`src/rtl/score_keeper.sv`:
```
`default_nettype none
// ============================================================================
// score_keeper: two-digit BCD game score with saturating hit/miss counting
// and a high-score register committed at game end.           Revision 1.0
// ============================================================================

`ifndef BCD_BIT_WIDTH
`define BCD_BIT_WIDTH 4
`endif
`ifndef STOP
`define STOP 2'b00
`endif

module score_keeper #(
  parameter int SCORE_MAX  = 99,
  parameter int PENALTY_EN = 1
) (
  input  logic                      clk,
  input  logic                      rst_n,
  input  logic [1:0]                state,
  input  logic                      hit,
  input  logic                      miss,
  output logic [`BCD_BIT_WIDTH-1:0] score_tens,
  output logic [`BCD_BIT_WIDTH-1:0] score_ones,
  output logic [`BCD_BIT_WIDTH-1:0] hs_tens,
  output logic [`BCD_BIT_WIDTH-1:0] hs_ones,
  output logic                      new_record
);

  localparam logic [6:0] C_SCORE_MAX = 7'(SCORE_MAX);
  localparam logic       C_PENALTY   = (PENALTY_EN != 0);

  logic                      hit_q, miss_q;
  logic [1:0]                state_q;
  logic [`BCD_BIT_WIDTH-1:0] tens_q, ones_q, tens_d, ones_d;
  logic [`BCD_BIT_WIDTH-1:0] hs_tens_q, hs_ones_q, hs_tens_d, hs_ones_d;
  logic                      rec_q, rec_d;

  logic       hit_rise, miss_rise, game_start, game_end, do_inc, do_dec;
  logic [6:0] score_val, hs_val;

  assign hit_rise   = hit & ~hit_q;
  assign miss_rise  = miss & ~miss_q & C_PENALTY;
  assign game_start = (state_q == `STOP) && (state != `STOP);
  assign game_end   = (state_q != `STOP) && (state == `STOP);

  // Binary views of the BCD pairs, used only for magnitude comparisons.
  assign score_val = ({3'b000, tens_q} * 7'd10) + {3'b000, ones_q};
  assign hs_val    = ({3'b000, hs_tens_q} * 7'd10) + {3'b000, hs_ones_q};

  // Simultaneous hit and penalised miss cancel each other out.
  assign do_inc = hit_rise && !miss_rise && (score_val < C_SCORE_MAX);
  assign do_dec = miss_rise && !hit_rise && (score_val != 7'd0);

  always_comb begin
    tens_d    = tens_q;
    ones_d    = ones_q;
    hs_tens_d = hs_tens_q;
    hs_ones_d = hs_ones_q;
    rec_d     = rec_q;
    if (game_start) begin
      tens_d = '0;
      ones_d = '0;
      rec_d  = 1'b0;
    end else if (state == `STOP) begin
      if (game_end) begin
        if (score_val > hs_val) begin
          hs_tens_d = tens_q;
          hs_ones_d = ones_q;
          rec_d     = 1'b1;
        end else begin
          rec_d = 1'b0;
        end
      end
    end else if (do_inc) begin
      if (ones_q == 4'd9) begin
        ones_d = '0;
        tens_d = tens_q + 4'd1;
      end else begin
        ones_d = ones_q + 4'd1;
      end
    end else if (do_dec) begin
      if (ones_q == 4'd0) begin
        ones_d = 4'd9;
        tens_d = tens_q - 4'd1;
      end else begin
        ones_d = ones_q - 4'd1;
      end
    end
  end

  always_ff @(posedge clk or negedge rst_n) begin
    if (!rst_n) begin
      hit_q     <= 1'b0;
      miss_q    <= 1'b0;
      state_q   <= `STOP;
      tens_q    <= '0;
      ones_q    <= '0;
      hs_tens_q <= '0;
      hs_ones_q <= '0;
      rec_q     <= 1'b0;
    end else begin
      hit_q     <= hit;
      miss_q    <= miss;
      state_q   <= state;
      tens_q    <= tens_d;
      ones_q    <= ones_d;
      hs_tens_q <= hs_tens_d;
      hs_ones_q <= hs_ones_d;
      rec_q     <= rec_d;
    end
  end

  assign score_tens = tens_q;
  assign score_ones = ones_q;
  assign hs_tens    = hs_tens_q;
  assign hs_ones    = hs_ones_q;
  assign new_record = rec_q;

endmodule

`default_nettype wire

```
`config.mk`:
```
export PLATFORM = asap7
export DESIGN_NAME = score_keeper
export DESIGN_NICKNAME = d
export VERILOG_FILES = /design/src/rtl/score_keeper.sv
export SDC_FILE = /design/constraint.sdc
export NUM_CORES = 1
export LEC_CHECK = 0
export BUFFER_PORTS_ARGS = -buffer_cell BUFx2_ASAP7_75t_R
export CORE_MARGIN = 2
export CORE_UTILIZATION = 55
export CORNER = WC
export CTS_CLUSTER_SIZE = 20
export DETAILED_ROUTE_END_ITERATION = 10
export PLACE_DENSITY = 0.76
export SYNTH_ARGS = -nofsm -noshare
export SYNTH_HDL_FRONTEND = slang
export SYNTH_SLANG_ARGS = --single-unit
export TNS_END_PERCENT = 50
```
`constraint.sdc`:
```
# times in ps, capacitances in fF
create_clock -name clk -period 1058 [get_ports clk]
set_clock_uncertainty 5 [all_clocks]
set_input_delay 52.9 -clock clk [delete_from_list [all_inputs] [get_ports clk]]
set_output_delay 52.9 -clock clk [all_outputs]
set_load 10 [all_outputs]
```
==> Word level (Yosys, flattened, before mapping) <==
Index checks and enable logic that the tools add are counted.
{ "classes": {"magnitude_cmp": 2, "mul": 2, "addsub": 6, "reduce_logical": 22, "n_bitwise": 5, "n_eq_ne": 3, "muxes": 16} }
{ "op_table": {"columns": ["op", "count"], "rows": [
  ["4-bit two-way mux", 12],
  ["7-bit by 4-bit adder with 7-bit output", 2],
  ["4-bit by 3-bit multiplier with 6-bit output, second input constant", 2],
  ["4-bit by 1-bit adder with 4-bit output, second input constant", 2],
  ["4-bit AND reduction", 2],
  ["2-bit nonzero test", 4],
  ["4-bit by 1-bit subtractor with 4-bit output, second input constant", 2],
  ["7-bit greater-than comparator", 1],
  ["7-bit < comparator, second input constant", 1],
  ["7-bit nonzero test", 1],
  ["1-bit logical AND", 6],
  ["3-bit nonzero test", 2],
  ["4-bit == test, second input constant", 1],
  ["2-bit zero test", 2],
  ["4-bit zero test", 1],
  ["1-bit two-way mux", 4],
  ["2-bit AND reduction", 2],
  ["3-bit by 2-bit != test with 1-bit output, second input constant", 1],
  ["1-bit inverter", 3],
  ["1-bit AND", 2],
  ["1-bit zero test", 2],
  ["2-bit != test, second input constant", 1]
]} }
{ "word_totals": {"register_bits": 21} }

==> Logic depth before layout (Yosys ltp) <==
{ "depth": {"depth_word": 9, "ltp_mapped": 15, "ltp_nobuf": 13} }

==> Least setup slack after synthesis <==
OpenSTA, ideal clock, no wires.
{ "synth_timing": {"path_type": "reg-to-reg", "startpoint": "register tens_q[0], in the netlist score_tens[0]", "endpoint": "register tens_q[2], in the netlist score_tens[2]", "t_arrival_ps": 778.7, "path_buffers": 2, "path_stages_with_launch": 16, "t_required_ps": 1020.0, "period_less_slack_ps": 816.7, "slack_ps": 241.3, "path_cell_list": "DFFASRHQNx1 BUFx4f OR2x2 FAx1 INVx1 FAx1 OR2x2 OR4x1 AO21x1 AOI21x1 INVx2 FAx1 XOR2x2 XNOR2x2 AO32x1 BUFx3"} }
{ "synth_via": {"elab_chain_len": 7} }
{ "synth_rtl": {"columns": ["item", "line_no", "rtl"], "rows": [
  ["start, declared", "35", "logic [`BCD_BIT_WIDTH-1:0] tens_q, ones_q, tens_d, ones_d;"],
  ["start signal, assigned", "106", "tens_q <= tens_d;"],
  ["4-bit by 3-bit multiplier with 6-bit output", "48", "assign score_val = ({3'b000, tens_q} * 7'd10) + {3'b000, ones_q};"],
  ["7-bit by 4-bit adder with 7-bit output", "48", null],
  ["7-bit < comparator", "52", "assign do_inc = hit_rise && !miss_rise && (score_val < C_SCORE_MAX);"],
  ["1-bit logical AND", "52", null],
  ["4-bit two-way mux", "75", "end else if (do_inc) begin"],
  ["4-bit two-way mux", "65", "end else if (state == `STOP) begin"],
  ["4-bit two-way mux", "61", "if (game_start) begin"]
]} }
Parallel ways exist; a longest one is shown, timed or not. The select of a mux whose other input is x is not followed.
A chain may end at the register's enable or synchronous reset.

==> Worst setup path after layout <==
{ "layout_timing": {"startpoint": "register ones_q[2], in the netlist score_ones[2]", "endpoint": "register tens_q[2], in the netlist score_tens[2]"} }
{ "layout_via": {"elab_chain_len": 6} }
{ "layout_rtl": {"columns": ["item", "line_no", "rtl"], "rows": [
  ["start, declared", "35", null],
  ["start signal, assigned", "107", "ones_q <= ones_d;"],
  ["7-bit by 4-bit adder with 7-bit output", "48", null],
  ["7-bit < comparator", "52", null],
  ["1-bit logical AND", "52", null],
  ["4-bit two-way mux", "75", null],
  ["4-bit two-way mux", "65", null],
  ["4-bit two-way mux", "61", null]
]} }
Parallel ways exist; a longest one is shown, timed or not. The select of a mux whose other input is x is not followed.

==> reports/qor.txt <==
CLOCK TREE
-------------------------------------------------------------------------------------
CTS H-Tree Depth                                                                    1
Clock-pin slew of the registers on the worst-case setup and hold paths          61 ps
Total number of clock tree sinks                                                   21
Maximum clock path buffer count                                                     2
Clock root buffer                                                        BUFx2_ASAP7_75t_R
TritonCTS clock tree                                                            built
Insertion delay to the later sink of the worst-skew pair                        72 ps
Post-CTS resize count                                                               0
Clock buffer count from CTS                                                         3

FLOORPLAN
-------------------------------------------------------------------------------------
Initial standard-cell utilization of the core                                  0.5793
Die area                                                                    134.4 um2
I/O pin count                                                                      23
Overall die height                                                           11.59 um
Std-Cell Core Area                                                          54.72 um2
Horizontal extent of the die                                                 11.59 um
Placement row count                                                                27

POWER
-------------------------------------------------------------------------------------
Cell leakage power                                                           338.2 nW
Maximum ir drop on the vdd rail                                              1.703 mV
Power density over the cells                                              6289 nW/um2

DETAILED ROUTING
-------------------------------------------------------------------------------------
Detail-routed via count per cell                                                7.006
TritonRoute pass-1 iters                                                            3
Number of remaining DRC errors                                                      0
Post-DR wirelength/cell                                                      1.829 um
Count of antenna-violating nets left after detailed routing                         0
Overall routed net length                                                      631 um
Via Count                                                                        2417
First-iteration detailed-routing DRC count                                         68

GLOBAL ROUTING
-------------------------------------------------------------------------------------
First-pass GRT wire length                                                    1041 um
Number of global-route vias before repair                                        2199
GRT Util Overall                                                              0.05729
Largest net degree at the start of global routing                                  22
Total overflow reported by the global router                                        0

SETUP PATH
-------------------------------------------------------------------------------------
Launching element type of the critical path                                  register
Critical path endpoint category                                              register
Required @ worst endpoint                                                     1103 ps
Length in cells of the worst reg-to-reg path                                       12
Top fanout value on the critical path                                              11
Kind of critical path                                                      reg -> reg
Arrival time worst endpoint                                                    886 ps

SYNTHESIS
-------------------------------------------------------------------------------------
Area share of the largest cell type after synthesis                            0.2511
Distinct cell type count of the synthesized netlist                                39
Yosys reg bits                                                                     21
Library cell with the largest summed area after synthesis                DFFASRHQNx1_ASAP7_75t_R
Per-instance average area after synthesis                                  0.1248 um2
Gate count of the mapped netlist                                                  254
Synth warn                                                                          1
Post-synthesis sequential area ratio                                           0.2511
Cell types occupying the most area after synthesis                       DFFASRHQNx1_ASAP7_75t_R, AO21x1_ASAP7_75t_R, XNOR2x2_ASAP7_75t_R, AND3x1_ASAP7_75t_R, NAND2x1_ASAP7_75t_R
Area of the mapped netlist                                                  31.70 um2

FINAL LAYOUT
-------------------------------------------------------------------------------------
# fillers                                                                         324
Nets                                                                              303
Proportion of layout cells with a drive suffix above 1                         0.3368
Final design utilization                                                       0.6403
Final Instance Area                                                         35.04 um2
Ant. Diodes                                                                         0
Area Growth Syn to Fin                                                         10.53%

STA
-------------------------------------------------------------------------------------
Final Hold Vio Count                                                                0
Setup repair after global routing missed its margin                                no
Slew Viols, Final                                                                   0
Worst slew margin relative to its limit                                        0.3482
Achievable frequency                                                         1190 MHz
Number of setup violations in the final report                                      0
Worst Max-Slew Pin Slew                                                      208.6 ps
Aggregate negative setup slack                                                   0 ps
Period utilisation layout                                                      0.7942
Final critical-path required period                                          840.3 ps

PLACED DESIGN
-------------------------------------------------------------------------------------
Post-detail-place hpwl                                                       464.9 um
Placed Area                                                                 34.09 um2
Final estimated routing congestion in global placement                         0.5512
Port Buffer Count                                                                  22

JOB
-------------------------------------------------------------------------------------
Maxcap violations                                                                   0

WORST HOLD PATH
-------------------------------------------------------------------------------------
Worst Hold Class                                                          in -> async

STATUS
-------------------------------------------------------------------------------------
Status                                                                   finished clean

[critical path, stage by stage, from the launching register on]
cell                     delay (ps)
DFFASRHQNx1_ASAP7_75t_R         161
FAx1_ASAP7_75t_R                 59
INVx1_ASAP7_75t_R                32
FAx1_ASAP7_75t_R                115
OR2x2_ASAP7_75t_R                56
OR4x1_ASAP7_75t_R                56
AO21x1_ASAP7_75t_R               41
AOI21x1_ASAP7_75t_R              74
INVx2_ASAP7_75t_R                46
FAx1_ASAP7_75t_R                 45
XOR2x2_ASAP7_75t_R               52
XNOR2x2_ASAP7_75t_R              42
AO32x1_ASAP7_75t_R               35
[per-layer routing]
| metal | GRT usage | routed length (um) | part of all wire |
|---|---|---|---|
| M7 | 0 | 0 | 0 |
| M6 | 0 | 0 | 0 |
| M5 | 0.01364 | 16 | 0.025 |
| M4 | 0.01092 | 45 | 0.071 |
| M3 | 0.1165 | 322 | 0.51 |
| M2 | 0.1348 | 246 | 0.39 |
[registers in the layout (all words and copies together), names as in the netlist]
register / flops
hs_ones: 4
hs_tens: 4
score_ones: 4
score_tens: 4
state_q: 2
hit_q: 1
miss_q: 1
new_record: 1
[per-stage QoR]
stage / hold WS, ps / std cells / power [mW] / worst slack (ps)
2_1_floorplan: 19.65 / 274 / 0.2010 / 241.3
3_3_place_gp: 56.18 / 332 / 0.2101 / 228.4
3_5_place_dp: 56.29 / 332 / 0.2111 / 220.3
4_1_cts: 9.976 / 345 / 0.2204 / 218.1
5_1_grt: 11.42 / 345 / 0.2293 / 181.0
6_report: 7.781 / 345 / 0.2203 / 217.7
[where the power goes]
group / switching [mW] / leakage, nW / internal (mW)
registers: 0.0136 / 45.5 / 0.0246
clock network: 0.00588 / 3.77 / 0.00300
logic: 0.0953 / 289 / 0.0776
total: 0.115 / 338 / 0.105
[layout make-up]
| type | count | area (um2) | area share |
|---|---|---|---|
| clock buffers | 4 | 0.2916 | 0.008323 |
| repair buffers | 35 | 2.552 | 0.07283 |
| flip-flops and latches | 21 | 7.961 | 0.2272 |
| well taps | 54 | 1.575 | 0.04494 |
| tie cells | 21 | 0.9185 | 0.02622 |
| multi-input cells | 187 | 20.66 | 0.5897 |
| inverters | 23 | 1.079 | 0.03079 |
[cell usage after synthesis, drive strengths merged]
| cell | count |
|---|---|
| AND2 | 6 |
| AND3 | 28 |
| AND4 | 6 |
| AO21 | 24 |
| AO211 | 2 |
| AO22 | 6 |
| AO221 | 1 |
| AO222 | 1 |
| AO31 | 1 |
| AO32 | 4 |
| AOI21 | 10 |
| BUF | 22 |
| DFFASRHQN | 21 |
| FA | 5 |
| INV | 23 |
| MAJ | 5 |
| NAND2 | 17 |
| NOR2 | 10 |
| NOR3 | 3 |
| OA21 | 6 |
| OA211 | 2 |
| OA22 | 2 |
| OA31 | 1 |
| OAI21 | 9 |
| OR2 | 6 |
| OR3 | 15 |
| OR4 | 3 |
| TIEHI | 1 |
| XNOR2 | 12 |
| XOR2 | 2 |
[repair_timing]
item	in CTS	in global routing
endpoints found under the setup margin	0	0
hold buffers	9	0
hold endpoints to repair	25	0
setup buffers	0	0
[cells by family (layout without fill, tap and decap cells)]
logic type	count (synthesis)	in the layout	share of synthesized area
other	1	21	0.001380
adder cells (fa/ha/maj)	10	10	0.05290
buffers and inverters	45	62	0.09568
AO/OA/AOI/OAI	69	69	0.2511
XOR/XNOR	14	14	0.07176
AND/OR/NAND/NOR	94	94	0.2760
flip-flops	21	21	0.2511
[cell usage in the layout, fill, tap and decap left out, drive strengths merged]
| master | count |
|---|---|
| NAND2 | 17 |
| OR4 | 3 |
| XNOR2 | 12 |
| AO221 | 1 |
| INV | 23 |
| OAI21 | 9 |
| OR2 | 6 |
| NOR3 | 3 |
| AO22 | 6 |
| AOI21 | 10 |
| AO32 | 4 |
| AND2 | 6 |
| MAJ | 5 |
| AND4 | 6 |
| OA211 | 2 |
| OR3 | 15 |
| FA | 5 |
| OA21 | 6 |
| DFFASRHQN | 21 |
| AO31 | 1 |
| TIEHI | 21 |
| BUF | 39 |
| NOR2 | 10 |
| AND3 | 28 |
| XOR2 | 2 |
| OA22 | 2 |
| AO222 | 1 |
| AO21 | 24 |
| OA31 | 1 |
| AO211 | 2 |
[path summary, 6_finish.rpt]
path	start	to	slack, ps
max	score_ones[2]$_DFFE_PN0P_	score_tens[2]$_DFFE_PN0P_	218
min	rst_n	hs_tens[3]$_DFFE_PN0P_	8
max reg2reg	score_ones[2]$_DFFE_PN0P_	score_tens[2]$_DFFE_PN0P_	218
min reg2reg	hs_ones[2]$_DFFE_PN0P_	hs_ones[2]$_DFFE_PN0P_	109
max in group asynchronous	rst_n	score_ones[0]$_DFFE_PN0P_	999
min in group clk	state[0]	state_q[0]$_DFF_PN0_	19
No activity file was read; power rests on OpenSTA's default activity.
